The PDK used here is IHP SG13G2 with a modified .lib file: the timing, capacitance and power values were changed, while the .lef, .gds and wire RC files are unchanged. All results below are for the modified .lib, and differ from what the original PDK gives.

===== config.mk =====
export PLATFORM = ihp-sg13g2
export DESIGN_NAME = draw_donkey_intro
export DESIGN_NICKNAME = d
export VERILOG_FILES = /design/src/rtl/draw_donkey_intro_pkg.sv /design/src/rtl/draw_donkey_intro_rom.sv /design/src/rtl/draw_donkey_intro.sv
export SDC_FILE = /design/constraint.sdc
export NUM_CORES = 1
export LEC_CHECK = 0
export ABC_AREA = 1
export BUFFER_PORTS_ARGS = -buffer_cell sg13g2_buf_2
export CORE_ASPECT_RATIO = 0.5
export CORE_MARGIN = 24
export CORE_UTILIZATION = 30
export DETAILED_ROUTE_END_ITERATION = 10
export LIB_FILES = /design/modified/sg13g2_stdcell_typ_1p20V_25C.lib
export PLACE_DENSITY = 0.49
export SYNTH_ARGS = -nofsm -noshare
export SYNTH_HDL_FRONTEND = slang
export SYNTH_SLANG_ARGS = --single-unit
export TNS_END_PERCENT = 30

===== constraint.sdc =====
create_clock -name clk -period 2 [get_ports clk]
set_input_delay 0 -clock clk [delete_from_list [all_inputs] [get_ports clk]]
set_output_delay 0 -clock clk [all_outputs]
set_load 0.03 [all_outputs]

===== src/rtl/draw_donkey_intro_pkg.sv =====
// Shared constants and types for the Donkey intro overlay: VGA timing, sprite, map and sprite image.
package draw_donkey_intro_pkg;

  localparam int unsigned VER_PIXELS = 768;

  localparam int unsigned SPRITE_W = 48;
  localparam int unsigned SPRITE_H = 32;
  localparam logic [11:0] TRANSPARENT = 12'hF0F;

  typedef enum logic {
    FRM_CLIMB = 1'b0,
    FRM_JUMP  = 1'b1
  } donkey_frame_t;

  localparam int unsigned LADDER_X      = 484;
  localparam int unsigned LADDER_BOTTOM = VER_PIXELS - 64;
  localparam int unsigned LADDER_SEGS   = 12;
  localparam int unsigned SEG_H         = 32;
  localparam logic [11:0] BG_COLOR      = 12'h000;

  typedef struct packed {
    logic [10:0] hcount;
    logic [10:0] vcount;
    logic        hsync;
    logic        hblnk;
    logic        vsync;
    logic        vblnk;
    logic [11:0] rgb;
  } vga_t;

  // Sprite image, two 48x32 frames back to back; every 16th word (low nibble 7) is see-through.
  function automatic logic [11:0] donkey_pixel(input logic [11:0] addr);
    if (addr[3:0] == 4'h7) return TRANSPARENT;
    return addr ^ 12'h0F0;
  endfunction

endpackage


===== src/rtl/draw_donkey_intro_rom.sv =====
// Donkey sprite image ROM with a one-cycle registered read.
module draw_donkey_intro_rom
  import draw_donkey_intro_pkg::*;
(
  input  logic        clk,
  input  logic [11:0] addr,
  output logic [11:0] rgb
);

  always_ff @(posedge clk) begin
    rgb <= donkey_pixel(addr);
  end

endmodule


===== src/rtl/draw_donkey_intro.sv =====
// Donkey intro overlay: draws the Donkey sprite over the VGA stream with a fixed 2-cycle latency.
// Build option: define LADDER_ERASE_EN to blank ladder segments Donkey has already climbed.
module draw_donkey_intro
  import draw_donkey_intro_pkg::*;
#(
  parameter int unsigned SpriteW = SPRITE_W,
  parameter int unsigned SpriteH = SPRITE_H
) (
  input  logic        clk,
  input  logic        rst,
  input  logic        animation,
  input  logic [11:0] xpos,
  input  logic [11:0] ypos,
  input  logic [3:0]  counter,
  input  logic [3:0]  ctl,
  input  logic [10:0] hcount_in,
  input  logic [10:0] vcount_in,
  input  logic        hsync_in,
  input  logic        hblnk_in,
  input  logic        vsync_in,
  input  logic        vblnk_in,
  input  logic [11:0] rgb_in,
  output logic [10:0] hcount_out,
  output logic [10:0] vcount_out,
  output logic        hsync_out,
  output logic        hblnk_out,
  output logic        vsync_out,
  output logic        vblnk_out,
  output logic [11:0] rgb_out
);

  localparam logic [11:0] SprW     = 12'(SpriteW);
  localparam logic [11:0] SprH     = 12'(SpriteH);
  localparam logic [11:0] FrameOff = 12'(SpriteW * SpriteH);

  vga_t          vga_in, s1_q, out_d, out_q;
  logic          vblnk_d, latch, anim_s, in_box, draw_q, erase_d, erase_q;
  logic [11:0]   x_s, y_s, dx, dy, rom_addr, pix;
  logic [3:0]    ctl_s;
  donkey_frame_t frame;

  assign vga_in = {hcount_in, vcount_in, hsync_in, hblnk_in, vsync_in, vblnk_in, rgb_in};
  assign latch  = vblnk_in && !vblnk_d;

  assign dx     = {1'b0, hcount_in} - x_s;
  assign dy     = {1'b0, vcount_in} - y_s;
  assign in_box = ({1'b0, hcount_in} >= x_s) && ({1'b0, vcount_in} >= y_s) &&
                  (dx < SprW) && (dy < SprH);
  assign frame    = (ctl_s == 4'd0) ? FRM_CLIMB : FRM_JUMP;
  assign rom_addr = ((frame == FRM_JUMP) ? FrameOff : 12'd0) + dy * SprW + dx;

  draw_donkey_intro_rom u_donkey_rom (
    .clk  (clk),
    .addr (rom_addr),
    .rgb  (pix)
  );

`ifdef LADDER_ERASE_EN
  localparam logic [10:0] ColL = 11'(LADDER_X);
  localparam logic [10:0] ColR = 11'(LADDER_X + SEG_H);
  localparam logic [10:0] RowT = 11'(LADDER_BOTTOM - SEG_H * LADDER_SEGS);
  localparam logic [10:0] RowB = 11'(LADDER_BOTTOM);

  logic [3:0] counter_s;
  logic [5:0] seg;

  always_ff @(posedge clk) begin
    if (!rst) begin
      counter_s <= '0;
    end else if (latch) begin
      counter_s <= counter;
    end
  end

  // Segment 0 is the bottom one; erasing stops with the intro so later frames are untouched.
  assign seg     = 6'((RowB - 11'd1 - vcount_in) >> 5);
  assign erase_d = anim_s && (hcount_in >= ColL) && (hcount_in < ColR) &&
                   (vcount_in >= RowT) && (vcount_in < RowB) && (seg < {2'b00, counter_s});
`else
  logic unused_counter;
  assign unused_counter = ^counter;
  assign erase_d        = 1'b0;
`endif

  always_comb begin
    out_d = s1_q;
    if (s1_q.hblnk || s1_q.vblnk) begin
      out_d.rgb = 12'h000;
    end else if (draw_q && (pix != TRANSPARENT)) begin
      out_d.rgb = pix;
    end else if (erase_q) begin
      out_d.rgb = BG_COLOR;
    end
  end

  always_ff @(posedge clk) begin
    if (!rst) begin
      vblnk_d <= 1'b0;
      anim_s  <= 1'b0;
      x_s     <= '0;
      y_s     <= '0;
      ctl_s   <= '0;
      s1_q    <= '0;
      draw_q  <= 1'b0;
      erase_q <= 1'b0;
      out_q   <= '0;
    end else begin
      vblnk_d <= vblnk_in;
      if (latch) begin
        anim_s <= animation;
        x_s    <= xpos;
        y_s    <= ypos;
        ctl_s  <= ctl;
      end
      s1_q    <= vga_in;
      draw_q  <= anim_s && in_box;
      erase_q <= erase_d;
      out_q   <= out_d;
    end
  end

  assign hcount_out = out_q.hcount;
  assign vcount_out = out_q.vcount;
  assign hsync_out  = out_q.hsync;
  assign hblnk_out  = out_q.hblnk;
  assign vsync_out  = out_q.vsync;
  assign vblnk_out  = out_q.vblnk;
  assign rgb_out    = out_q.rgb;

endmodule


===== ihp-sg13g2_excerpts/config.mk =====
# Some lines of ihp-sg13g2/config.mk
# A value set with ?= is a default, which the design's own settings replace.
export DONT_USE_CELLS += \
sg13g2_lgcp_1 \
sg13g2_sighold \
sg13g2_slgcp_1 \
sg13g2_dfrbp_2
export IO_PLACER_V ?= Metal2
export IO_PLACER_H ?= Metal3
export MIN_ROUTING_LAYER    ?= Metal2
export MAX_ROUTING_LAYER    ?= Metal5

===== ihp-sg13g2_excerpts/tech.lef =====
# Some lines of ihp-sg13g2/lef/sg13g2_tech.lef
LAYER Metal2
  TYPE ROUTING ;
  DIRECTION VERTICAL ;
  PITCH 0.48 ;
  WIDTH 0.20 ;
END Metal2
LAYER Metal3
  TYPE ROUTING ;
  DIRECTION HORIZONTAL ;
  PITCH 0.42 ;
  WIDTH 0.20 ;
END Metal3
LAYER Metal4
  TYPE ROUTING ;
  DIRECTION VERTICAL ;
  PITCH 0.48 ;
  WIDTH 0.20 ;
END Metal4
LAYER Metal5
  TYPE ROUTING ;
  DIRECTION HORIZONTAL ;
  PITCH 0.42 ;
  WIDTH 0.20 ;
END Metal5
# Some lines of ihp-sg13g2/lef/sg13g2_stdcell.lef
SITE CoreSite
  CLASS CORE ;
  SIZE 0.48 BY 3.78 ;
END CoreSite

===== ihp-sg13g2_excerpts/setRC.tcl =====
# Some lines of ihp-sg13g2/setRC.tcl
# Resistance in kohm and capacitance in pF, per um of wire. Final timing uses extracted values instead.
set_layer_rc -layer Metal2 -resistance 2.53519E-03 -capacitance 1.69121E-04
set_layer_rc -layer Metal3 -resistance 1.54329E-03 -capacitance 1.82832E-04
set_layer_rc -layer Metal4 -resistance 6.31424E-04 -capacitance 1.66454E-04
set_layer_rc -layer Metal5 -resistance 6.84051E-04 -capacitance 8.57431E-05
set_wire_rc -signal -resistance 2.07259E-03 -capacitance 1.73072E-04
set_wire_rc -clock -resistance 2.48603E-03 -capacitance 1.44812E-04

===== ihp-sg13g2_excerpts/modified/cells.lib =====
/* modified .lib (not the original values) */
/* An excerpt, not the whole library; the values are the modified ones that the flow read. It holds,
   for a selection of cell families, the type with the most instances after synthesis of the first
   run. Some cells of the worst setup path after layout of the first run are included. Some of that
   path's arcs have their delay table, with only the index points near the path's slews and loads.
   Where several tables fit an arc's edges, the slowest sets its delay; tables that set no delay on
   this path are left out. Further tables are examples, with their first few index points only.
   Other cells, attributes and tables are omitted. */
/* /design/modified/sg13g2_stdcell_typ_1p20V_25C.lib (modified) */
library (sg13g2_stdcell_typ_1p20V_25C) {
  delay_model : table_lookup;
  capacitive_load_unit (1,pf);
  leakage_power_unit : "1pW";
  time_unit : "1ns";
  voltage_unit : "1V";
  input_threshold_pct_fall : 50;
  input_threshold_pct_rise : 50;
  nom_voltage : 1.2;
  output_threshold_pct_fall : 50;
  output_threshold_pct_rise : 50;
  slew_lower_threshold_pct_fall : 20;
  slew_lower_threshold_pct_rise : 20;
  slew_upper_threshold_pct_fall : 80;
  slew_upper_threshold_pct_rise : 80;
  power_lut_template (POWER_7x7ds1) {
    variable_1 : input_transition_time;
    variable_2 : total_output_net_capacitance;
  }
  lu_table_template (TIMING_DELAY_7x7ds1) {
    variable_1 : input_net_transition;
    variable_2 : total_output_net_capacitance;
  }
  power_lut_template (passive_POWER_7x1ds1) {
    variable_1 : input_transition_time;
  }
  cell (sg13g2_a21oi_1) {
    area : 9.072;
    cell_leakage_power : 101.885;
    pin (Y) {
      direction : "output";
      function : "!((A1*A2)+B1)";
      internal_power () {
        related_pin : "B1";
        rise_power (POWER_7x7ds1) {
          index_1 ("0.0186, 0.0966, 0.174");
          index_2 ("0.001, 0.0234");
          values ( \
            "0.00163154, 0.00195706", \
            "0.00158829, 0.00177601", \
            "0.00170033, 0.00172032" \
          );
        }
      }
    }
    pin (A1) {
      direction : "input";
      capacitance : 0.00325503;
    }
    pin (A2) {
      direction : "input";
      capacitance : 0.00329345;
    }
    pin (B1) {
      direction : "input";
      capacitance : 0.00310855;
    }
  }
  cell (sg13g2_a21oi_2) {
    area : 14.5152;
    pin (Y) {
      direction : "output";
      function : "!((A1*A2)+B1)";
      timing () {
        related_pin : "A1";
        timing_sense : negative_unate;
        timing_type : combinational;
        cell_fall (TIMING_DELAY_7x7ds1) {
          index_1 ("0.0186, 0.0966");
          index_2 ("0.001, 0.0468, 0.078");
          values ( \
            "0.0288756, 0.106903, 0.15826", \
            "0.0509791, 0.140528, 0.192254" \
          );
        }
      }
    }
    pin (A1) {
      direction : "input";
      capacitance : 0.00627808;
    }
    pin (A2) {
      direction : "input";
      capacitance : 0.0065667;
    }
    pin (B1) {
      direction : "input";
      capacitance : 0.00609132;
    }
  }
  cell (sg13g2_and2_1) {
    area : 9.072;
    cell_leakage_power : 118.345;
    pin (X) {
      direction : "output";
      function : "(A*B)";
      timing () {
        related_pin : "A";
        timing_sense : positive_unate;
        timing_type : combinational;
        cell_rise (TIMING_DELAY_7x7ds1) {
          index_1 ("0.0186, 0.0966");
          index_2 ("0.001, 0.0234, 0.039");
          values ( \
            "0.0430934, 0.0878033, 0.11621", \
            "0.0640167, 0.109359, 0.137717" \
          );
        }
      }
    }
    pin (A) {
      direction : "input";
      capacitance : 0.00366129;
    }
    pin (B) {
      direction : "input";
      capacitance : 0.00365201;
    }
  }
  cell (sg13g2_buf_1) {
    area : 7.2576;
    cell_leakage_power : 138.999;
    pin (X) {
      direction : "output";
      function : "A";
    }
    pin (A) {
      direction : "input";
      capacitance : 0.00339508;
    }
  }
  cell (sg13g2_buf_2) {
    area : 9.072;
    pin (X) {
      direction : "output";
      function : "A";
      timing () {
        related_pin : "A";
        timing_sense : positive_unate;
        timing_type : combinational;
        cell_rise (TIMING_DELAY_7x7ds1) {
          index_1 ("0.0186, 0.0966, 0.174");
          index_2 ("0.001, 0.0468, 0.078");
          values ( \
            "0.0364444, 0.0820313, 0.110479", \
            "0.0607805, 0.10707, 0.135486", \
            "0.0765265, 0.123779, 0.152238" \
          );
        }
      }
    }
    pin (A) {
      direction : "input";
      capacitance : 0.00392889;
    }
  }
  cell (sg13g2_dfrbpq_1) {
    area : 48.9888;
    cell_leakage_power : 566.673;
    pin (Q) {
      direction : "output";
      function : "IQ";
    }
    pin (CLK) {
      direction : "input";
      capacitance : 0.00285277;
      internal_power () {
        rise_power (passive_POWER_7x1ds1) {
          index_1 ("0.0186, 0.0966");
          values ( \
            "0.00938978, 0.00906142" \
          );
        }
      }
    }
    pin (D) {
      direction : "input";
      capacitance : 0.00146221;
    }
    pin (RESET_B) {
      direction : "input";
      capacitance : 0.00523926;
    }
    ff (IQ,IQN) {
      clear : "RESET_B'";
      clocked_on : "CLK";
      next_state : "D";
    }
  }
  cell (sg13g2_dfrbpq_2) {
    area : 50.8032;
    pin (Q) {
      direction : "output";
      function : "IQ";
      timing () {
        related_pin : "CLK";
        timing_sense : non_unate;
        timing_type : rising_edge;
        cell_rise (TIMING_DELAY_7x7ds1) {
          index_1 ("0.0186, 0.0966");
          index_2 ("0.001, 0.0468");
          values ( \
            "0.19595, 0.279917", \
            "0.239883, 0.323838" \
          );
        }
      }
    }
    pin (CLK) {
      direction : "input";
      capacitance : 0.00286243;
    }
    pin (D) {
      direction : "input";
      capacitance : 0.00146598;
    }
    pin (RESET_B) {
      direction : "input";
      capacitance : 0.00528464;
    }
    ff (IQ,IQN) {
      clear : "RESET_B'";
      clocked_on : "CLK";
      next_state : "D";
    }
  }
  cell (sg13g2_inv_1) {
    area : 5.4432;
    cell_leakage_power : 76.2339;
    pin (Y) {
      direction : "output";
      function : "!(A)";
    }
    pin (A) {
      direction : "input";
      capacitance : 0.00321154;
    }
  }
  cell (sg13g2_inv_2) {
    area : 7.2576;
    pin (Y) {
      direction : "output";
      function : "!(A)";
      timing () {
        related_pin : "A";
        timing_sense : negative_unate;
        timing_type : combinational;
        cell_fall (TIMING_DELAY_7x7ds1) {
          index_1 ("0.0186, 0.0966");
          index_2 ("0.001, 0.0468");
          values ( \
            "0.0202443, 0.0838503", \
            "0.0400352, 0.137181" \
          );
        }
      }
    }
    pin (A) {
      direction : "input";
      capacitance : 0.00635587;
    }
  }
  cell (sg13g2_nand2_1) {
    area : 7.2576;
    cell_leakage_power : 95.0574;
    pin (Y) {
      direction : "output";
      function : "!(A*B)";
    }
    pin (A) {
      direction : "input";
      capacitance : 0.00354969;
    }
    pin (B) {
      direction : "input";
      capacitance : 0.00366309;
    }
  }
  cell (sg13g2_nand2_2) {
    area : 10.8864;
    pin (Y) {
      direction : "output";
      function : "!(A*B)";
      timing () {
        related_pin : "B";
        timing_sense : negative_unate;
        timing_type : combinational;
        cell_fall (TIMING_DELAY_7x7ds1) {
          index_1 ("0.0186, 0.0966");
          index_2 ("0.001, 0.0468, 0.078");
          values ( \
            "0.0335398, 0.133185, 0.199677", \
            "0.0573555, 0.170153, 0.237361" \
          );
        }
      }
    }
    pin (A) {
      direction : "input";
      capacitance : 0.00687769;
    }
    pin (B) {
      direction : "input";
      capacitance : 0.00702715;
    }
  }
  cell (sg13g2_nor2_1) {
    area : 7.2576;
    cell_leakage_power : 117.751;
    pin (Y) {
      direction : "output";
      function : "!(A+B)";
    }
    pin (A) {
      direction : "input";
      capacitance : 0.00331434;
    }
    pin (B) {
      direction : "input";
      capacitance : 0.00318178;
    }
  }
  cell (sg13g2_nor2b_2) {
    area : 12.7008;
    pin (Y) {
      direction : "output";
      function : "!(A+!B_N)";
      timing () {
        related_pin : "A";
        timing_sense : negative_unate;
        timing_type : combinational;
        cell_fall (TIMING_DELAY_7x7ds1) {
          index_1 ("0.0186, 0.0966, 0.174");
          index_2 ("0.001, 0.0468");
          values ( \
            "0.0190496, 0.0724013", \
            "0.0373307, 0.116291", \
            "0.0469502, 0.149297" \
          );
        }
      }
    }
    pin (A) {
      direction : "input";
      capacitance : 0.0061821;
    }
    pin (B_N) {
      direction : "input";
      capacitance : 0.00292171;
    }
  }
  cell (sg13g2_o21ai_1) {
    area : 9.072;
    cell_leakage_power : 191.226;
    pin (Y) {
      direction : "output";
      function : "!((A1+A2)*B1)";
      timing () {
        related_pin : "A1";
        timing_sense : negative_unate;
        timing_type : combinational;
        cell_rise (TIMING_DELAY_7x7ds1) {
          index_1 ("0.0186, 0.0966, 0.174");
          index_2 ("0.001, 0.0234");
          values ( \
            "0.0601573, 0.201264", \
            "0.0858135, 0.230429", \
            "0.102496, 0.255389" \
          );
        }
      }
    }
    pin (A1) {
      direction : "input";
      capacitance : 0.00482132;
    }
    pin (A2) {
      direction : "input";
      capacitance : 0.00477706;
    }
    pin (B1) {
      direction : "input";
      capacitance : 0.00458977;
    }
  }
  cell (sg13g2_tiehi) {
    area : 7.2576;
    cell_leakage_power : 72.5826;
    pin (L_HI) {
      direction : "output";
      function : "1";
    }
  }
  cell (sg13g2_xnor2_1) {
    area : 14.5152;
    cell_leakage_power : 159.709;
    pin (Y) {
      direction : "output";
      function : "!(A^B)";
      internal_power () {
        related_pin : "B";
        rise_power (POWER_7x7ds1) {
          index_1 ("0.0186, 0.0966, 0.174");
          index_2 ("0.001, 0.0234");
          values ( \
            "0.00692055, 0.00689179", \
            "0.0066272, 0.00676435", \
            "0.00663205, 0.00677648" \
          );
        }
      }
    }
    pin (A) {
      direction : "input";
      capacitance : 0.00646506;
    }
    pin (B) {
      direction : "input";
      capacitance : 0.00585156;
    }
  }
  cell (sg13g2_xor2_1) {
    area : 14.5152;
    pin (X) {
      direction : "output";
      function : "(A^B)";
      timing () {
        related_pin : "B";
        timing_sense : positive_unate;
        timing_type : combinational;
        when : "!A";
        cell_rise (TIMING_DELAY_7x7ds1) {
          index_1 ("0.0186, 0.0966, 0.174");
          index_2 ("0.001, 0.0234, 0.039");
          values ( \
            "0.0628814, 0.170811, 0.245462", \
            "0.0891878, 0.198942, 0.274226", \
            "0.107073, 0.216891, 0.292165" \
          );
        }
      }
    }
    pin (A) {
      direction : "input";
      capacitance : 0.00660706;
    }
    pin (B) {
      direction : "input";
      capacitance : 0.00590595;
    }
  }
}

# results with the modified .lib
After elaboration in Yosys (flattened, before gate mapping)
Cells that the tools add are included.

Add/sub/neg operators: 4. Multipliers: 1. Magnitude comparators: 4. Equality and inequality tests: 2. Mux-type cells: 5. Bitwise logic cells: 2. Reductions and logical operators: 10.

Operator list (number): 12-bit two-way mux (3); 11-bit by 12-bit greater-or-equal comparator with 1-bit output (2); 12-bit by 6-bit < comparator with 1-bit output (second input constant) (2); 11-bit by 12-bit subtractor with 12-bit output (2); 11-bit by 12-bit adder with 12-bit output (1); 12-bit adder (1); 12-bit by 2-bit multiplier with 8-bit output (second input constant) (1); 12-bit != test (second input constant) (1); 11-bit two-way mux (1); 1-bit logical AND (6); 4-bit by 3-bit == test with 1-bit output (second input constant) (1); 4-bit zero test (1); 4-bit NOT (1); 2-bit OR reduction (1); 1-bit zero test (1); 1-bit logical OR (1); 1-bit two-way mux (1); 1-bit NOT (1).

Flip-flop bits (word level): 118. Input bits: 73. Output and inout port bits: 38. Logic and storage cells: 48.

Longest topological paths before layout
Gate-level depths: netlist of the first run.

Depth in word-level cells: 7. Depth in mapped cells: 24. Depth with buffers taken out: 24.

By module
From an unflattened synthesis of the first run, not the netlist that was laid out.

Cell total of the unflattened synthesis: 585. Area total of the unflattened synthesis: 9984.6 um^2.

Modules (own cells, without submodules): draw_donkey_intro (times used 1, cells each 551, area an instance 9217.1 um^2, seq. area each 5192.8 um^2); draw_donkey_intro_rom (times used 1, cells each 34, area an instance 767.5 um^2, seq. area each 587.9 um^2).

Least setup slack after synthesis of the first run
Ideal clock, no wire load.

Kind: reg2reg. Start point: register x_s[2]. End point: register u_donkey_rom.rgb[11]. Library setup time: 0.136 ns. Arrival time: 1.693 ns. Required time: 1.864 ns. Path slack: 0.171 ns. Stages on the path, launching flop included: 23. Path buffers: 0. Period minus slack after synthesis: 1.829 ns. Path through: dfrbpq_1 > xnor2_1 > nor2b_2 > nor2b_2 > nor2b_2 > nor2b_2 > nor2b_2 > nor2b_2 > nor2b_2 > nor2b_2 > nor2b_2 > nor2b_2 > a21oi_2 > nand2_2 > a21oi_2 > xnor2_1 > xnor2_1 > xnor2_1 > nor2_2 > inv_1 > o21ai_1 > nand2b_2 > nand2_2.

Cells in the longest elaborated chain, start to end: 5.

RTL lines: start, declared (RTL line draw_donkey_intro.sv:38) `logic [11:0] x_s, y_s, dx, dy, rom_addr, pix;`; start signal, assigned (RTL line draw_donkey_intro.sv:111) `x_s <= xpos;`; 11-bit by 12-bit subtractor with 12-bit output (*) (RTL line draw_donkey_intro.sv:45) `assign dx = {1'b0, hcount_in} - x_s;`; 12-bit adder (*) (RTL line draw_donkey_intro.sv:50) `assign rom_addr = ((frame == FRM_JUMP) ? FrameOff : 12'd0) + dy * SprW + dx;`; 4-bit by 3-bit == test with 1-bit output (RTL line draw_donkey_intro_pkg.sv:33) `if (addr[3:0] == 4'h7) return TRANSPARENT;`; 1-bit two-way mux (RTL line draw_donkey_intro_pkg.sv:33); 12-bit two-way mux (*) (RTL line draw_donkey_intro_pkg.sv:34) `return addr ^ 12'h0F0;`; end signal, assigned (RTL line draw_donkey_intro_rom.sv:11) `rgb <= donkey_pixel(addr);`; end, declared (RTL line draw_donkey_intro_rom.sv:7) `output logic [11:0] rgb`.

Mark *: on every way between the ends. The rest lies on a longest branch, timed or not. A chain may end at the register's enable or synchronous reset.

Final worst setup path of the first run
Start point: register x_s[1]. End point: register u_donkey_rom.rgb[11].

The elaborated chain is that of the path after synthesis.

The excerpt's cells in the synthesized netlist of the first run
Instances and area: dfrbpq_1 (number 118, area 5780.7 um^2); inv_1 (number 67, area 364.7 um^2); a21oi_1 (number 61, area 553.4 um^2); and2_1 (number 53, area 480.8 um^2); nand2_1 (number 50, area 362.9 um^2); xnor2_1 (number 49, area 711.2 um^2); nor2_1 (number 44, area 319.3 um^2); o21ai_1 (number 34, area 308.4 um^2); buf_1 (number 19, area 137.9 um^2); nor2b_2 (number 14, area 177.8 um^2); a21oi_2 (number 12, area 174.2 um^2); xor2_1 (number 6, area 87.1 um^2); nand2_2 (number 6, area 65.3 um^2); inv_2 (number 5, area 36.3 um^2); tiehi (number 1, area 7.3 um^2); types not in the excerpt (11) (number 45, area 450.0 um^2); all cells (number 584, area 10017.3 um^2).

Worst setup path after layout of the first run, arc by arc
Loads are pin plus wire capacitance. Wire resistance can move a delay away from a plain table lookup.

Kind: reg2reg. Clock arrival at the launching flip-flop: 0.2631 ns.

Arc by arc: dfrbpq_2 (pins CLK to Q, edges rise to rise, wire delay to the input 0.0000 ns, input transition 0.0137 ns, fanout 3, output load 0.0235 pF, cell delay 0.2342 ns, output arrival 0.4974 ns); nand2_2 (pins B to Y, edges rise to fall, wire delay to the input 0.0003 ns, input transition 0.0695 ns, fanout 2, output load 0.0113 pF, cell delay 0.0734 ns, output arrival 0.5710 ns); a21oi_2 (pins A2 to Y, edges fall to rise, wire delay to the input 0.0001 ns, input transition 0.0483 ns, fanout 2, output load 0.0133 pF, cell delay 0.0785 ns, output arrival 0.6496 ns); nor2b_2 (pins A to Y, edges rise to fall, wire delay to the input 0.0001 ns, input transition 0.0638 ns, fanout 1, output load 0.0066 pF, cell delay 0.0380 ns, output arrival 0.6877 ns); nor2b_2 (pins A to Y, edges fall to rise, wire delay to the input 0.0000 ns, input transition 0.0273 ns, fanout 2, output load 0.0127 pF, cell delay 0.0648 ns, output arrival 0.7525 ns); nor2b_2 (pins A to Y, edges rise to fall, wire delay to the input 0.0001 ns, input transition 0.0651 ns, fanout 1, output load 0.0068 pF, cell delay 0.0386 ns, output arrival 0.7912 ns); nor2b_2 (pins A to Y, edges fall to rise, wire delay to the input 0.0001 ns, input transition 0.0277 ns, fanout 2, output load 0.0135 pF, cell delay 0.0671 ns, output arrival 0.8584 ns); nor2b_2 (pins A to Y, edges rise to fall, wire delay to the input 0.0002 ns, input transition 0.0681 ns, fanout 1, output load 0.0067 pF, cell delay 0.0394 ns, output arrival 0.8979 ns); nor2b_2 (pins A to Y, edges fall to rise, wire delay to the input 0.0001 ns, input transition 0.0277 ns, fanout 2, output load 0.0140 pF, cell delay 0.0686 ns, output arrival 0.9666 ns); nor2b_2 (pins A to Y, edges rise to fall, wire delay to the input 0.0002 ns, input transition 0.0700 ns, fanout 1, output load 0.0069 pF, cell delay 0.0401 ns, output arrival 1.0068 ns); nor2b_2 (pins A to Y, edges fall to rise, wire delay to the input 0.0000 ns, input transition 0.0282 ns, fanout 2, output load 0.0148 pF, cell delay 0.0712 ns, output arrival 1.0781 ns); nor2b_2 (pins A to Y, edges rise to fall, wire delay to the input 0.0001 ns, input transition 0.0732 ns, fanout 2, output load 0.0136 pF, cell delay 0.0513 ns, output arrival 1.1295 ns); nor2b_2 (pins A to Y, edges fall to rise, wire delay to the input 0.0001 ns, input transition 0.0364 ns, fanout 2, output load 0.0124 pF, cell delay 0.0666 ns, output arrival 1.1962 ns); nor2_1 (pins B to Y, edges rise to fall, wire delay to the input 0.0001 ns, input transition 0.0652 ns, fanout 1, output load 0.0064 pF, cell delay 0.0482 ns, output arrival 1.2445 ns); nor2b_2 (pins A to Y, edges fall to rise, wire delay to the input 0.0000 ns, input transition 0.0329 ns, fanout 1, output load 0.0089 pF, cell delay 0.0554 ns, output arrival 1.3000 ns); xor2_1 (pins B to X, edges rise to rise, wire delay to the input 0.0001 ns, input transition 0.0519 ns, fanout 2, output load 0.0113 pF, cell delay 0.1239 ns, output arrival 1.4240 ns); xnor2_1 (pins A to Y, edges rise to rise, wire delay to the input 0.0000 ns, input transition 0.1000 ns, fanout 2, output load 0.0118 pF, cell delay 0.1247 ns, output arrival 1.5488 ns); xnor2_1 (pins A to Y, edges rise to rise, wire delay to the input 0.0001 ns, input transition 0.1074 ns, fanout 1, output load 0.0045 pF, cell delay 0.0989 ns, output arrival 1.6477 ns); buf_2 (pins A to X, edges rise to rise, wire delay to the input 0.0000 ns, input transition 0.0680 ns, fanout 2, output load 0.0159 pF, cell delay 0.0667 ns, output arrival 1.7144 ns); nand2_2 (pins A to Y, edges rise to fall, wire delay to the input 0.0002 ns, input transition 0.0286 ns, fanout 2, output load 0.0105 pF, cell delay 0.0518 ns, output arrival 1.7665 ns); a21oi_2 (pins A2 to Y, edges fall to rise, wire delay to the input 0.0001 ns, input transition 0.0470 ns, fanout 2, output load 0.0131 pF, cell delay 0.0778 ns, output arrival 1.8444 ns); inv_2 (pins A to Y, edges rise to fall, wire delay to the input 0.0001 ns, input transition 0.0634 ns, fanout 2, output load 0.0116 pF, cell delay 0.0508 ns, output arrival 1.8952 ns); a21oi_1 (pins A1 to Y, edges fall to rise, wire delay to the input 0.0000 ns, input transition 0.0356 ns, fanout 1, output load 0.0088 pF, cell delay 0.0792 ns, output arrival 1.9745 ns); a21oi_2 (pins A1 to Y, edges rise to fall, wire delay to the input 0.0001 ns, input transition 0.0807 ns, fanout 1, output load 0.0076 pF, cell delay 0.0590 ns, output arrival 2.0335 ns); nand2_2 (pins A to Y, edges fall to rise, wire delay to the input 0.0000 ns, input transition 0.0419 ns, fanout 1, output load 0.0028 pF, cell delay 0.0288 ns, output arrival 2.0624 ns).

Arrival time: 2.0624 ns. Required time: 2.1310 ns. Path slack: 0.0686 ns.

# results with the modified .lib
==> results.txt, run 1 <==
Arrival @ worst endpoint: 2060 ps
Post-Syn Area per Cell: 17.2 µm²
sw frac: 29.0%
Pwr Density: 479 mW/mm²
Flop pwr share: 42.5%
# DRC: 0
final setup vio count: 0
dpl cell area: 0.0120 mm²
grt ovf: 0
Non-Filler Instances: 975
H-tree depth: 5
num ports: 111
Synth Cell Area: 0.0100 mm²
height of the die: 177 µm
Max-cap violations: 0
synth warn: 1
Final Hold Viols: 0
Cell variety after synth: 26
core area: 0.0322 mm²
Well Taps: 0
largest net degree at the start of global routing: 17
initial antenna violation count: 0
DP HPWL: 15.3 mm
CTS tree: built
total die area: 0.0543 mm²
Hold Crit Class: input pin to flip-flop
DRT antenna net count: 0
pins over their fanout limit: 1
total number of vias: 4351
GP Congestion: 0.484
Worst VDD drop: 0.00561 V
status: finished with violations
final period utilization: 96.6%
Initial Utilization: 31.1%
vias in the first global route: 4644
Least-Margin Pin Slew: 238 ps
max-slew violation count: 0
first-pass GRT wire length: 30.5 mm
Clock Tree Buf Depth: 3
crit end category: flip-flop
failing checks: fanout limit
Die Wd: 306 µm
Mapped Cells: 584
fill cell count: 1962
leakage power: 1460 nW
Pre-Repair DR Iteration Count: 4
hold path startpoint: rgb_in[7]
layout cell share with drive strength beyond 1: 22.2%
IO Port Bufs: 106
Num CTS Buffers: 49
Reg2Reg Setup Slack: 70 ps
Layout area overhead: 48.5%
max frequency: 518 MHz
worst r2r src: x_s[1]
Int Pwr: 5.06 mW
CP Data Required Time: 2130 ps
commonest non-fill, non-tap cell in the layout: tiehi
clock latency at the later pin of the worst-skew pair: 270 ps
Logic pwr share: 19.8%
Hold Crit Endpoint: s1_q[7]
Final min period: 1930 ps
Final #Nets: 1040
clock root buffer: buf_8
critical path startpoint category: flip-flop
WL/cell: 20.6 µm
design area: 0.0149 mm²
most frequent cells in the layout: 118 x tiehi, 114 x dfrbpq_1, 107 x buf_2
Post-Route Skew: 5.15 ps
DRT iter0 DRCs: 134
reg2reg path depth: 24
clock share of power: 37.7%
Psw: 2.06 mW
clock-pin slew on the worst setup and hold paths: 20 ps
std cell rows: 33
worst-path fanout max: 3
capturing point of the worst reg2reg path: u_donkey_rom.rgb[11]
WS Path Type: flip-flop to flip-flop
Slew Limit Headroom: 90.5%
CTS sink count: 118
Hold Path Depth: 3
n_diodes: 0
dpl cells: 828
Via density: 4.46
RSZ-0062 raised after global routing: true
Total GRT Usage: 4.96%
#FFs+latches synth: 118
post-synthesis sequential area ratio: 57.7%
post-detailed-routing wire length: 20.1 mm
## per-layer routing
layer / GRT usage, % / wire length [µm]
Metal3: 7.90 / 8150
Metal2: 12.4 / 11900
Metal5: 0 / 0
Metal4: 0 / 58
## worst max-delay path by stage
stage	start	slack, ps	end
after global placement	y_s[0]	40	u_donkey_rom.rgb[11]
after CTS	y_s[0]	5	u_donkey_rom.rgb[11]
after detailed placement	y_s[0]	10	u_donkey_rom.rgb[11]
after global routing	x_s[2]	-100	u_donkey_rom.rgb[11]
after floorplan	x_s[2]	170	u_donkey_rom.rgb[11]
final	x_s[1]	70	u_donkey_rom.rgb[11]
## cell type report
class                           count  area, µm²  area share, %
Sequential cell                   118       5790           38.9
Multi-Input combinational cell    372       3710           24.9
Timing Repair Buffer              234       2540           17.1
Clock buffer                       49       1500           10.1
Tie cell                          118        856           5.76
Inverter                           74        425           2.86
Clock inverter                     10       54.4          0.366
## what timing repair did
item	in CTS	in global routing
setup buffers	0	17
resized for setup	0	15
setup endpoints to repair	0	3
hold endpoints to repair	77	0
hold buffers	71	0
## critical path, cell delays in order (launching register included)
cell and delay (ps):
dfrbpq_2 230, nand2_2 70, a21oi_2 80, nor2b_2 40, nor2b_2 60, nor2b_2 40, nor2b_2 70, nor2b_2 40
nor2b_2 70, nor2b_2 40, nor2b_2 70, nor2b_2 50, nor2b_2 70, nor2_1 50, nor2b_2 60, xor2_1 120
xnor2_1 120, xnor2_1 100, buf_2 70, nand2_2 50, a21oi_2 80, inv_2 50, a21oi_1 80, a21oi_2 60
nand2_2 30
## kinds of logic after synthesis
kind of cell,Yosys count,share of synthesized area (%)
and+or+nand+nor,210,18.3
xor gates and xnor gates,55,7.97
AOI/OAI and AO/OA,107,10.3
other,1,0.0725
DFF,118,57.7
buffers and inverters,93,5.60
## per-stage QoR
stage / worst slack (ps) / setup TNS, ps / hold WS [ps] / power, mW / utilization (%)
5_1_grt: -105 / -190 / 72.3 / 7.50 / 46.2
3_5_place_dp: 9.50 / 0 / 119 / 4.30 / 37.2
4_1_cts: 5.41 / 0 / 65.1 / 7.12 / 45.6
2_1_floorplan: 171 / 0 / 73.6 / 4.00 / -
3_3_place_gp: 35.4 / 0 / 118 / 4.30 / 37.2
6_report: 68.6 / 0 / 98.4 / 7.13 / 46.2
## synthesized netlist by cell type (all sizes together)
| master | count | share of area, % |
|---|---|---|
| dfrbpq | 118 | 58 |
| inv | 74 | 4.2 |
| a21oi | 73 | 7.3 |
| nand2 | 56 | 4.3 |
| and2 | 53 | 4.8 |
| nor2 | 49 | 3.7 |
| xnor2 | 49 | 7.1 |
| o21ai | 34 | 3.1 |
| nor2b | 24 | 2.7 |
| buf | 19 | 1.4 |
| nand2b | 15 | 1.4 |
| xor2 | 6 | 0.87 |
| nor4 | 4 | 0.43 |
| and3 | 2 | 0.25 |
| nand3 | 2 | 0.18 |
| nand4 | 2 | 0.22 |
| nor3 | 2 | 0.18 |
| and4 | 1 | 0.14 |
| tiehi | 1 | 0.072 |
## state kept, by name (all words and copies together) (netlist names)
register / count
rgb_out: 12
ctl_s: 4
vblnk_out: 1
hblnk_out: 1
u_donkey_rom.rgb: 12
vblnk_d: 1
x_s: 12
draw_q: 1
hsync_out: 1
anim_s: 1
hcount_out: 11
vsync_out: 1
s1_q: 12
vcount_out: 11
y_s: 12
out_d: 25
## power groups by stage
stage	clock, mW	sequential (mW)	combinational, mW
after floorplan	0	3.04	0.960
after global placement	0	3.04	1.25
after detailed placement	0	3.04	1.26
after CTS	2.76	3.03	1.33
after global routing	2.88	3.05	1.57
final	2.69	3.03	1.41
Note: power is estimated with default switching activity, not from simulation.
==> run 2: changes to the inputs <==
CORE_MARGIN = 20   (was 24)
SETUP_SLACK_MARGIN = 0.2   (was default)
# results with the modified .lib
==> run 2 against run 1 <==
  * The flow still finishes with violations (fanout limit)
  * Wire length rose by 0.30%
  * Critical endpoint is now u_donkey_rom.rgb[10]
  * Maximum frequency fell by 0.48%
  * Sequential share of layout area fell by 1.0 points
  * Sequential power barely moved
  * Core utilization rose by 1.3 points
  * Cell area rose by 2.7%
  * Die area fell by 7.0%
  * Worst hold slack got worse by 5.7 ps
==> results.txt, run 2 (synthesis results as in run 1) <==
Slew Limit Headroom: 90.5% (about the same)
WS Path Type: flip-flop to flip-flop
IO Port Bufs: 106 (unchanged)
fill cell count: 1925 (-1.9%)
GP Congestion: 0.481 (-0.52%)
first-pass GRT wire length: 31.4 mm (+3.0%)
Arrival @ worst endpoint: 2060 ps (about the same)
max frequency: 515 MHz (-0.48%)
total die area: 0.0505 mm² (-7.0%)
Least-Margin Pin Slew: 237 ps (-1.16 ps)
worst-path fanout max: 3 (unchanged)
Final min period: 1940 ps (+9.34 ps)
leakage power: 1440 nW (-1.4%)
capturing point of the worst reg2reg path: u_donkey_rom.rgb[10]
total power: 7.31 mW (+2.5%)
crit end category: flip-flop
grt ovf: 0 (unchanged)
Final Hold Viols: 0 (unchanged)
Hold Path Depth: 3 (unchanged)
Initial Utilization: 31.1% (unchanged)
layout cell share with drive strength beyond 1: 24.7% (+2.5 points)
num ports: 111 (unchanged)
height of the die: 169 µm (-4.5%)
# DRC: 0 (unchanged)
CP Data Required Time: 2110 ps (-20 ps)
pins over their fanout limit: 1 (unchanged)
reg2reg path depth: 23 (-4.2%)
crit-path max cell delay: 230 ps (about the same)
Max-cap violations: 0 (unchanged)
vias in the first global route: 4988 (+7.4%)
Layout area overhead: 52.5%
initial antenna violation count: 0 (unchanged)
RSZ-0062 raised after global routing: true
max-slew violation count: 0 (unchanged)
CTS tree: built
Die Wd: 298 µm (-2.6%)
Clock Tree Buf Depth: 3 (unchanged)
DRT antenna net count: 0 (unchanged)
WL/cell: 19.9 µm (-3.6%)
DRT iter0 DRCs: 116 (-13%)
commonest non-fill, non-tap cell in the layout: buf_2
Pre-Repair DR Iteration Count: 4 (unchanged)
worst r2r src: x_s[1]
Final Util: 47.4% (+1.3 points)
CP dominant cell by count: nor2b_2
CTS sink count: 118 (unchanged)
clock root buffer: buf_8
std cell rows: 33 (unchanged)
Num CTS Buffers: 49 (unchanged)
Well Taps: 0 (unchanged)
Min Hold Slack: 92.7 ps (-5.72 ps)
failing checks: fanout limit
H-tree depth: 5 (unchanged)
critical path startpoint category: flip-flop
most frequent cells in the layout: 130 x buf_2, 118 x tiehi, 113 x dfrbpq_1
Hold Crit Class: input pin to flip-flop
final setup vio count: 0 (unchanged)
Total GRT Usage: 5.34% (+0.38 points)
setup_tns: 0 ps (unchanged)
CP cell instances: nand2_2 > a21oi_2 > nor2b_2 > nor2b_2 > nor2b_2 > nor2b_2 > nor2b_2 > nor2b_2 > nor2b_2 > nor2b_2 > nor2b_2 > nor2b_2 > buf_2 > xnor2_1 > xnor2_1 > buf_1 > nand2_2 > a21oi_2 > o21ai_1 > a21oi_2 > inv_2 > xnor2_1 > nand2_1
clock-pin slew on the worst setup and hold paths: 20 ps (about the same)
final period utilization: 97.0% (+0.47 points)
Reg2Reg Setup Slack: 60 ps (about the same)
DP HPWL: 14.9 mm (-2.6%)
largest net degree at the start of global routing: 17 (unchanged)
core area: 0.0322 mm² (unchanged)
Final #Nets: 1079 (+3.8%)
status: finished with violations
worst setup path end: u_donkey_rom.rgb[10]
Slowest cell on crit path: dfrbpq_2
total number of vias: 4630 (+6.4%)
Setup crit start: x_s[1]
Pwr Density: 478 mW/mm² (-0.21%)
n_diodes: 0 (unchanged)
Post-Route Skew: 10.9 ps (+5.74 ps)
max FFs per register: 25 (unchanged)
Worst VDD drop: 0.00558 V (-0.61%)
clock latency at the later pin of the worst-skew pair: 270 ps (about the same)
Via density: 4.57 (+2.3%)
post-detailed-routing wire length: 20.2 mm (+0.30%)
run 2: worst min-delay path by stage:
stage / from / end / slack (ps)
final: rgb_in[6] / s1_q[6] / 90
after global routing: rgb_in[10] / s1_q[10] / 70
after detailed placement: vsync_in / out_d[13] / 120
after global placement: hblnk_in / out_d[14] / 120
after floorplan: vcount_in[0] / out_d[16] / 70
after CTS: rgb_in[1] / s1_q[1] / 70
run 2: report_power, final:
part	switching, mW	internal (mW)	total [mW]
registers	0.0720	2.96	3.03
logic	0.939	0.614	1.55
clock network	1.17	1.55	2.72
total	2.18	5.12	7.31
run 2: worst max-delay path: cells and delay by family (launching register included):
family | cells | cell delay (ps)
AOI/OAI and AO/OA | 4 | 340
xor gates and xnor gates | 3 | 300
buffers and inverters | 3 | 190
DFF | 1 | 230
and+or+nand+nor | 13 | 740
run 2: layout make-up:
| type | instances | area (µm²) | area share [%] |
|---|---|---|---|
| Sequential cell | 118 | 5790 | 37.9 |
| Inverter | 74 | 437 | 2.86 |
| Timing Repair Buffer | 273 | 2890 | 18.9 |
| Clock buffer | 49 | 1500 | 9.85 |
| Tie cell | 118 | 856 | 5.61 |
| Clock inverter | 10 | 54.4 | 0.356 |
| Multi-Input combinational cell | 372 | 3740 | 24.5 |
run 2: per-stage QoR:
stage                     instances  cell area (µm²)  setup WS (ps)
final                          1014            15300           59.2
after global routing           1014            15300          -63.3
after CTS                      1001            15100           91.7
after detailed placement        830            12000           19.5
after global placement          830            12000           47.8
after floorplan                 701            10900            173
run 2: metal layers:
metal / GRT usage [%] / vias up / wire length [µm]
Metal5: 0 / - / 0
Metal4: 0 / 0 / 107
Metal2: 13.5 / 1944 / 11700
Metal1: - / 2661 / -
Metal3: 8.44 / 25 / 8340
run 2: timing repair:
item,4_1_cts,5_1_grt
resized for setup,9,44
endpoints found under the hold margin,75,0
setup buffers,40,13
setup endpoints to repair,3,10
hold buffers,72,0
pin swaps,14,26
==> run 3: changes to the inputs <==
PLACE_DENSITY = 0.48   (was 0.49)
# results with the modified .lib
==> run 3 against run 2 <==
  * Count of clock-buffer cells in the layout is the same
  * Critical path depth grew 9
  * Wire length rose by 0.70%
  * Critical path type unchanged
  * Via count fell by 0.80%
  * Cell count grew 0.89%
  * Clock power hardly changed
  * Global-route usage grew 0.14 points
  * Combinational power barely moved
  * Critical endpoint is now u_donkey_rom.rgb[11]
  * Register-to-register slack improved by 20 ps
  * Total power hardly changed
  * Largest cell class unchanged
  * Core utilization is 0.27 points higher
  * The run still ends with fanout limit unresolved
==> results.txt, run 3 (synthesis results as in run 1) <==
WS Path Type: flip-flop to flip-flop
dpl cell area: 0.0120 mm² (-0.12%)
grt ovf: 0 (unchanged)
worst-path fanout max: 5 (+2)
total die area: 0.0505 mm² (unchanged)
status: finished with violations
Buf/Inv on CP: 26 (+23)
setup_tns: 0 ps (unchanged)
DRT antenna net count: 0 (unchanged)
n_diodes: 0 (unchanged)
IO Port Bufs: 106 (unchanged)
Layout area overhead: 53.3%
H-tree depth: 5 (unchanged)
reg2reg path depth: 32 (+39%)
final setup vio count: 0 (unchanged)
Die Wd: 298 µm (unchanged)
vias in the first global route: 5001 (+0.26%)
most frequent cells in the layout: 132 x buf_2, 118 x tiehi, 113 x dfrbpq_1
total number of vias: 4593 (-0.80%)
final period utilization: 96.2% (-0.80 points)
Pwr Density: 476 mW/mm² (-0.56%)
Initial Utilization: 31.1% (unchanged)
Min Hold Slack: 93.5 ps (+0.802 ps)
crit end category: flip-flop
Final Hold Viols: 0 (unchanged)
WL/cell: 19.8 µm (-0.19%)
largest net degree at the start of global routing: 17 (unchanged)
CTS tree: built
CP Data Required Time: 2130 ps (+20 ps)
Final min period: 1920 ps (-16.0 ps)
layout cell share with drive strength beyond 1: 25.1% (+0.47 points)
max-slew violation count: 0 (unchanged)
Reg2Reg Setup Slack: 80 ps (+20 ps)
Via density: 4.49 (-1.7%)
Total GRT Usage: 5.48% (+0.14 points)
critical path startpoint category: flip-flop
fill cell count: 1934 (+0.47%)
CTS sink count: 118 (unchanged)
Pre-Repair DR Iteration Count: 4 (unchanged)
Final #Nets: 1088 (+0.83%)
cell family with most CP delay: buffers and inverters
capturing point of the worst reg2reg path: u_donkey_rom.rgb[11]
Slowest cell on crit path: dfrbpq_2
first-pass GRT wire length: 32.1 mm (+2.4%)
post-detailed-routing wire length: 20.3 mm (+0.70%)
max FFs per register: 25 (unchanged)
design area: 0.0154 mm² (+0.57%)
failing checks: fanout limit
Hold Crit Endpoint: s1_q[10]
clock-pin slew on the worst setup and hold paths: 20 ps (about the same)
Well Taps: 0 (unchanged)
pins over their fanout limit: 1 (unchanged)
total power: 7.31 mW (about the same)
DP HPWL: 15.0 mm (+0.83%)
commonest non-fill, non-tap cell in the layout: buf_2
RSZ-0062 raised after global routing: true
Non-Filler Instances: 1023 (+0.89%)
leakage power: 1430 nW (-0.71%)
worst r2r src: x_s[2]
Clock Tree Buf Depth: 3 (unchanged)
Least-Margin Pin Slew: 263 ps (+25.8 ps)
num ports: 111 (unchanged)
hold path startpoint: rgb_in[10]
Arrival @ worst endpoint: 2050 ps (about the same)
Worst VDD drop: 0.0128 V (+130%)
Slew Limit Headroom: 89.5% (-1.0 points)
dpl cells: 828 (-0.24%)
Hold Path Depth: 3 (unchanged)
Max-cap violations: 0 (unchanged)
max frequency: 520 MHz (+0.83%)
Post-Route Skew: 5.97 ps (-4.92 ps)
Hold Crit Class: input pin to flip-flop
std cell rows: 33 (unchanged)
# DRC: 0 (unchanged)
Setup crit start: x_s[2]
DRT iter0 DRCs: 113 (-2.6%)
height of the die: 169 µm (unchanged)
clock latency at the later pin of the worst-skew pair: 270 ps (about the same)
GP Congestion: 0.475 (-1.3%)
crit-path max cell delay: 210 ps (-20 ps)
CP dominant cell by count: buf_2
clock root buffer: buf_8
Num CTS Buffers: 49 (unchanged)
initial antenna violation count: 0 (unchanged)
core area: 0.0322 mm² (unchanged)
-- run 3: cell types whose count changed in the layout (fill, tap and decap cells not counted), moves of 2 or more --
cell	delta
buf_1	+8
a21oi_1	-4
a21oi_2	+4
buf_2	+2
nor2_1	-2
nor2_2	+2
-- run 3: layer usage --
metal | GRT usage, % | part of all wire [%] | wire [µm]
Metal2 | 13.8 | 59 | 11900
Metal3 | 8.71 | 41 | 8320
Metal4 | 0 | 0.19 | 38
Metal5 | 0 | 0 | 0
-- run 3: area by class of cell --
cell class                      count  area, µm²  share of cell area, %
Inverter                           74        435                   2.83
Timing Repair Buffer              282       2950                   19.2
Tie cell                          118        856                   5.58
Sequential cell                   118       5790                   37.7
Multi-Input combinational cell    372       3770                   24.6
Clock inverter                     10       54.4                  0.354
Clock buffer                       49       1500                   9.79
-- run 3: power by group --
part,total (mW),switching [mW],internal [mW]
clock,2.70,1.15,1.55
combinational,1.58,0.949,0.630
sequential,3.03,0.0700,2.96
total,7.31,2.17,5.14
-- run 3: how the worst max path moves through the flow --
stage,to,slack [ps],cells past startpoint
floorplan,u_donkey_rom.rgb[11],170,22
global placement,u_donkey_rom.rgb[11],40,21
detailed placement,u_donkey_rom.rgb[11],1,21
CTS,u_donkey_rom.rgb[11],100,21
global route,u_donkey_rom.rgb[11],-50,23
finish,u_donkey_rom.rgb[11],80,32
-- run 3: what timing repair did --
item                                    CTS  global route
endpoints found under the hold margin    75             0
hold buffers                             71             0
endpoints found under the setup margin    4            10
pin swaps                                25            29
gates resized for setup                  17            41
setup buffers                            52            13
cloned                                    0             0
-- run 3: worst min-delay path, delay by kind of cell --
family / cells / cell delay (ps)
simple gates: 1 / 40
buf+inv: 2 / 280
-- run 3: per-stage QoR --
| stage | worst slack, ps | util, % |
|---|---|---|
| 2_1_floorplan | 173 | - |
| 3_3_place_gp | 41.1 | 37.2 |
| 3_5_place_dp | 1.11 | 37.2 |
| 4_1_cts | 102 | 47.0 |
| 5_1_grt | -50.6 | 47.7 |
| 6_report | 75.3 | 47.7 |
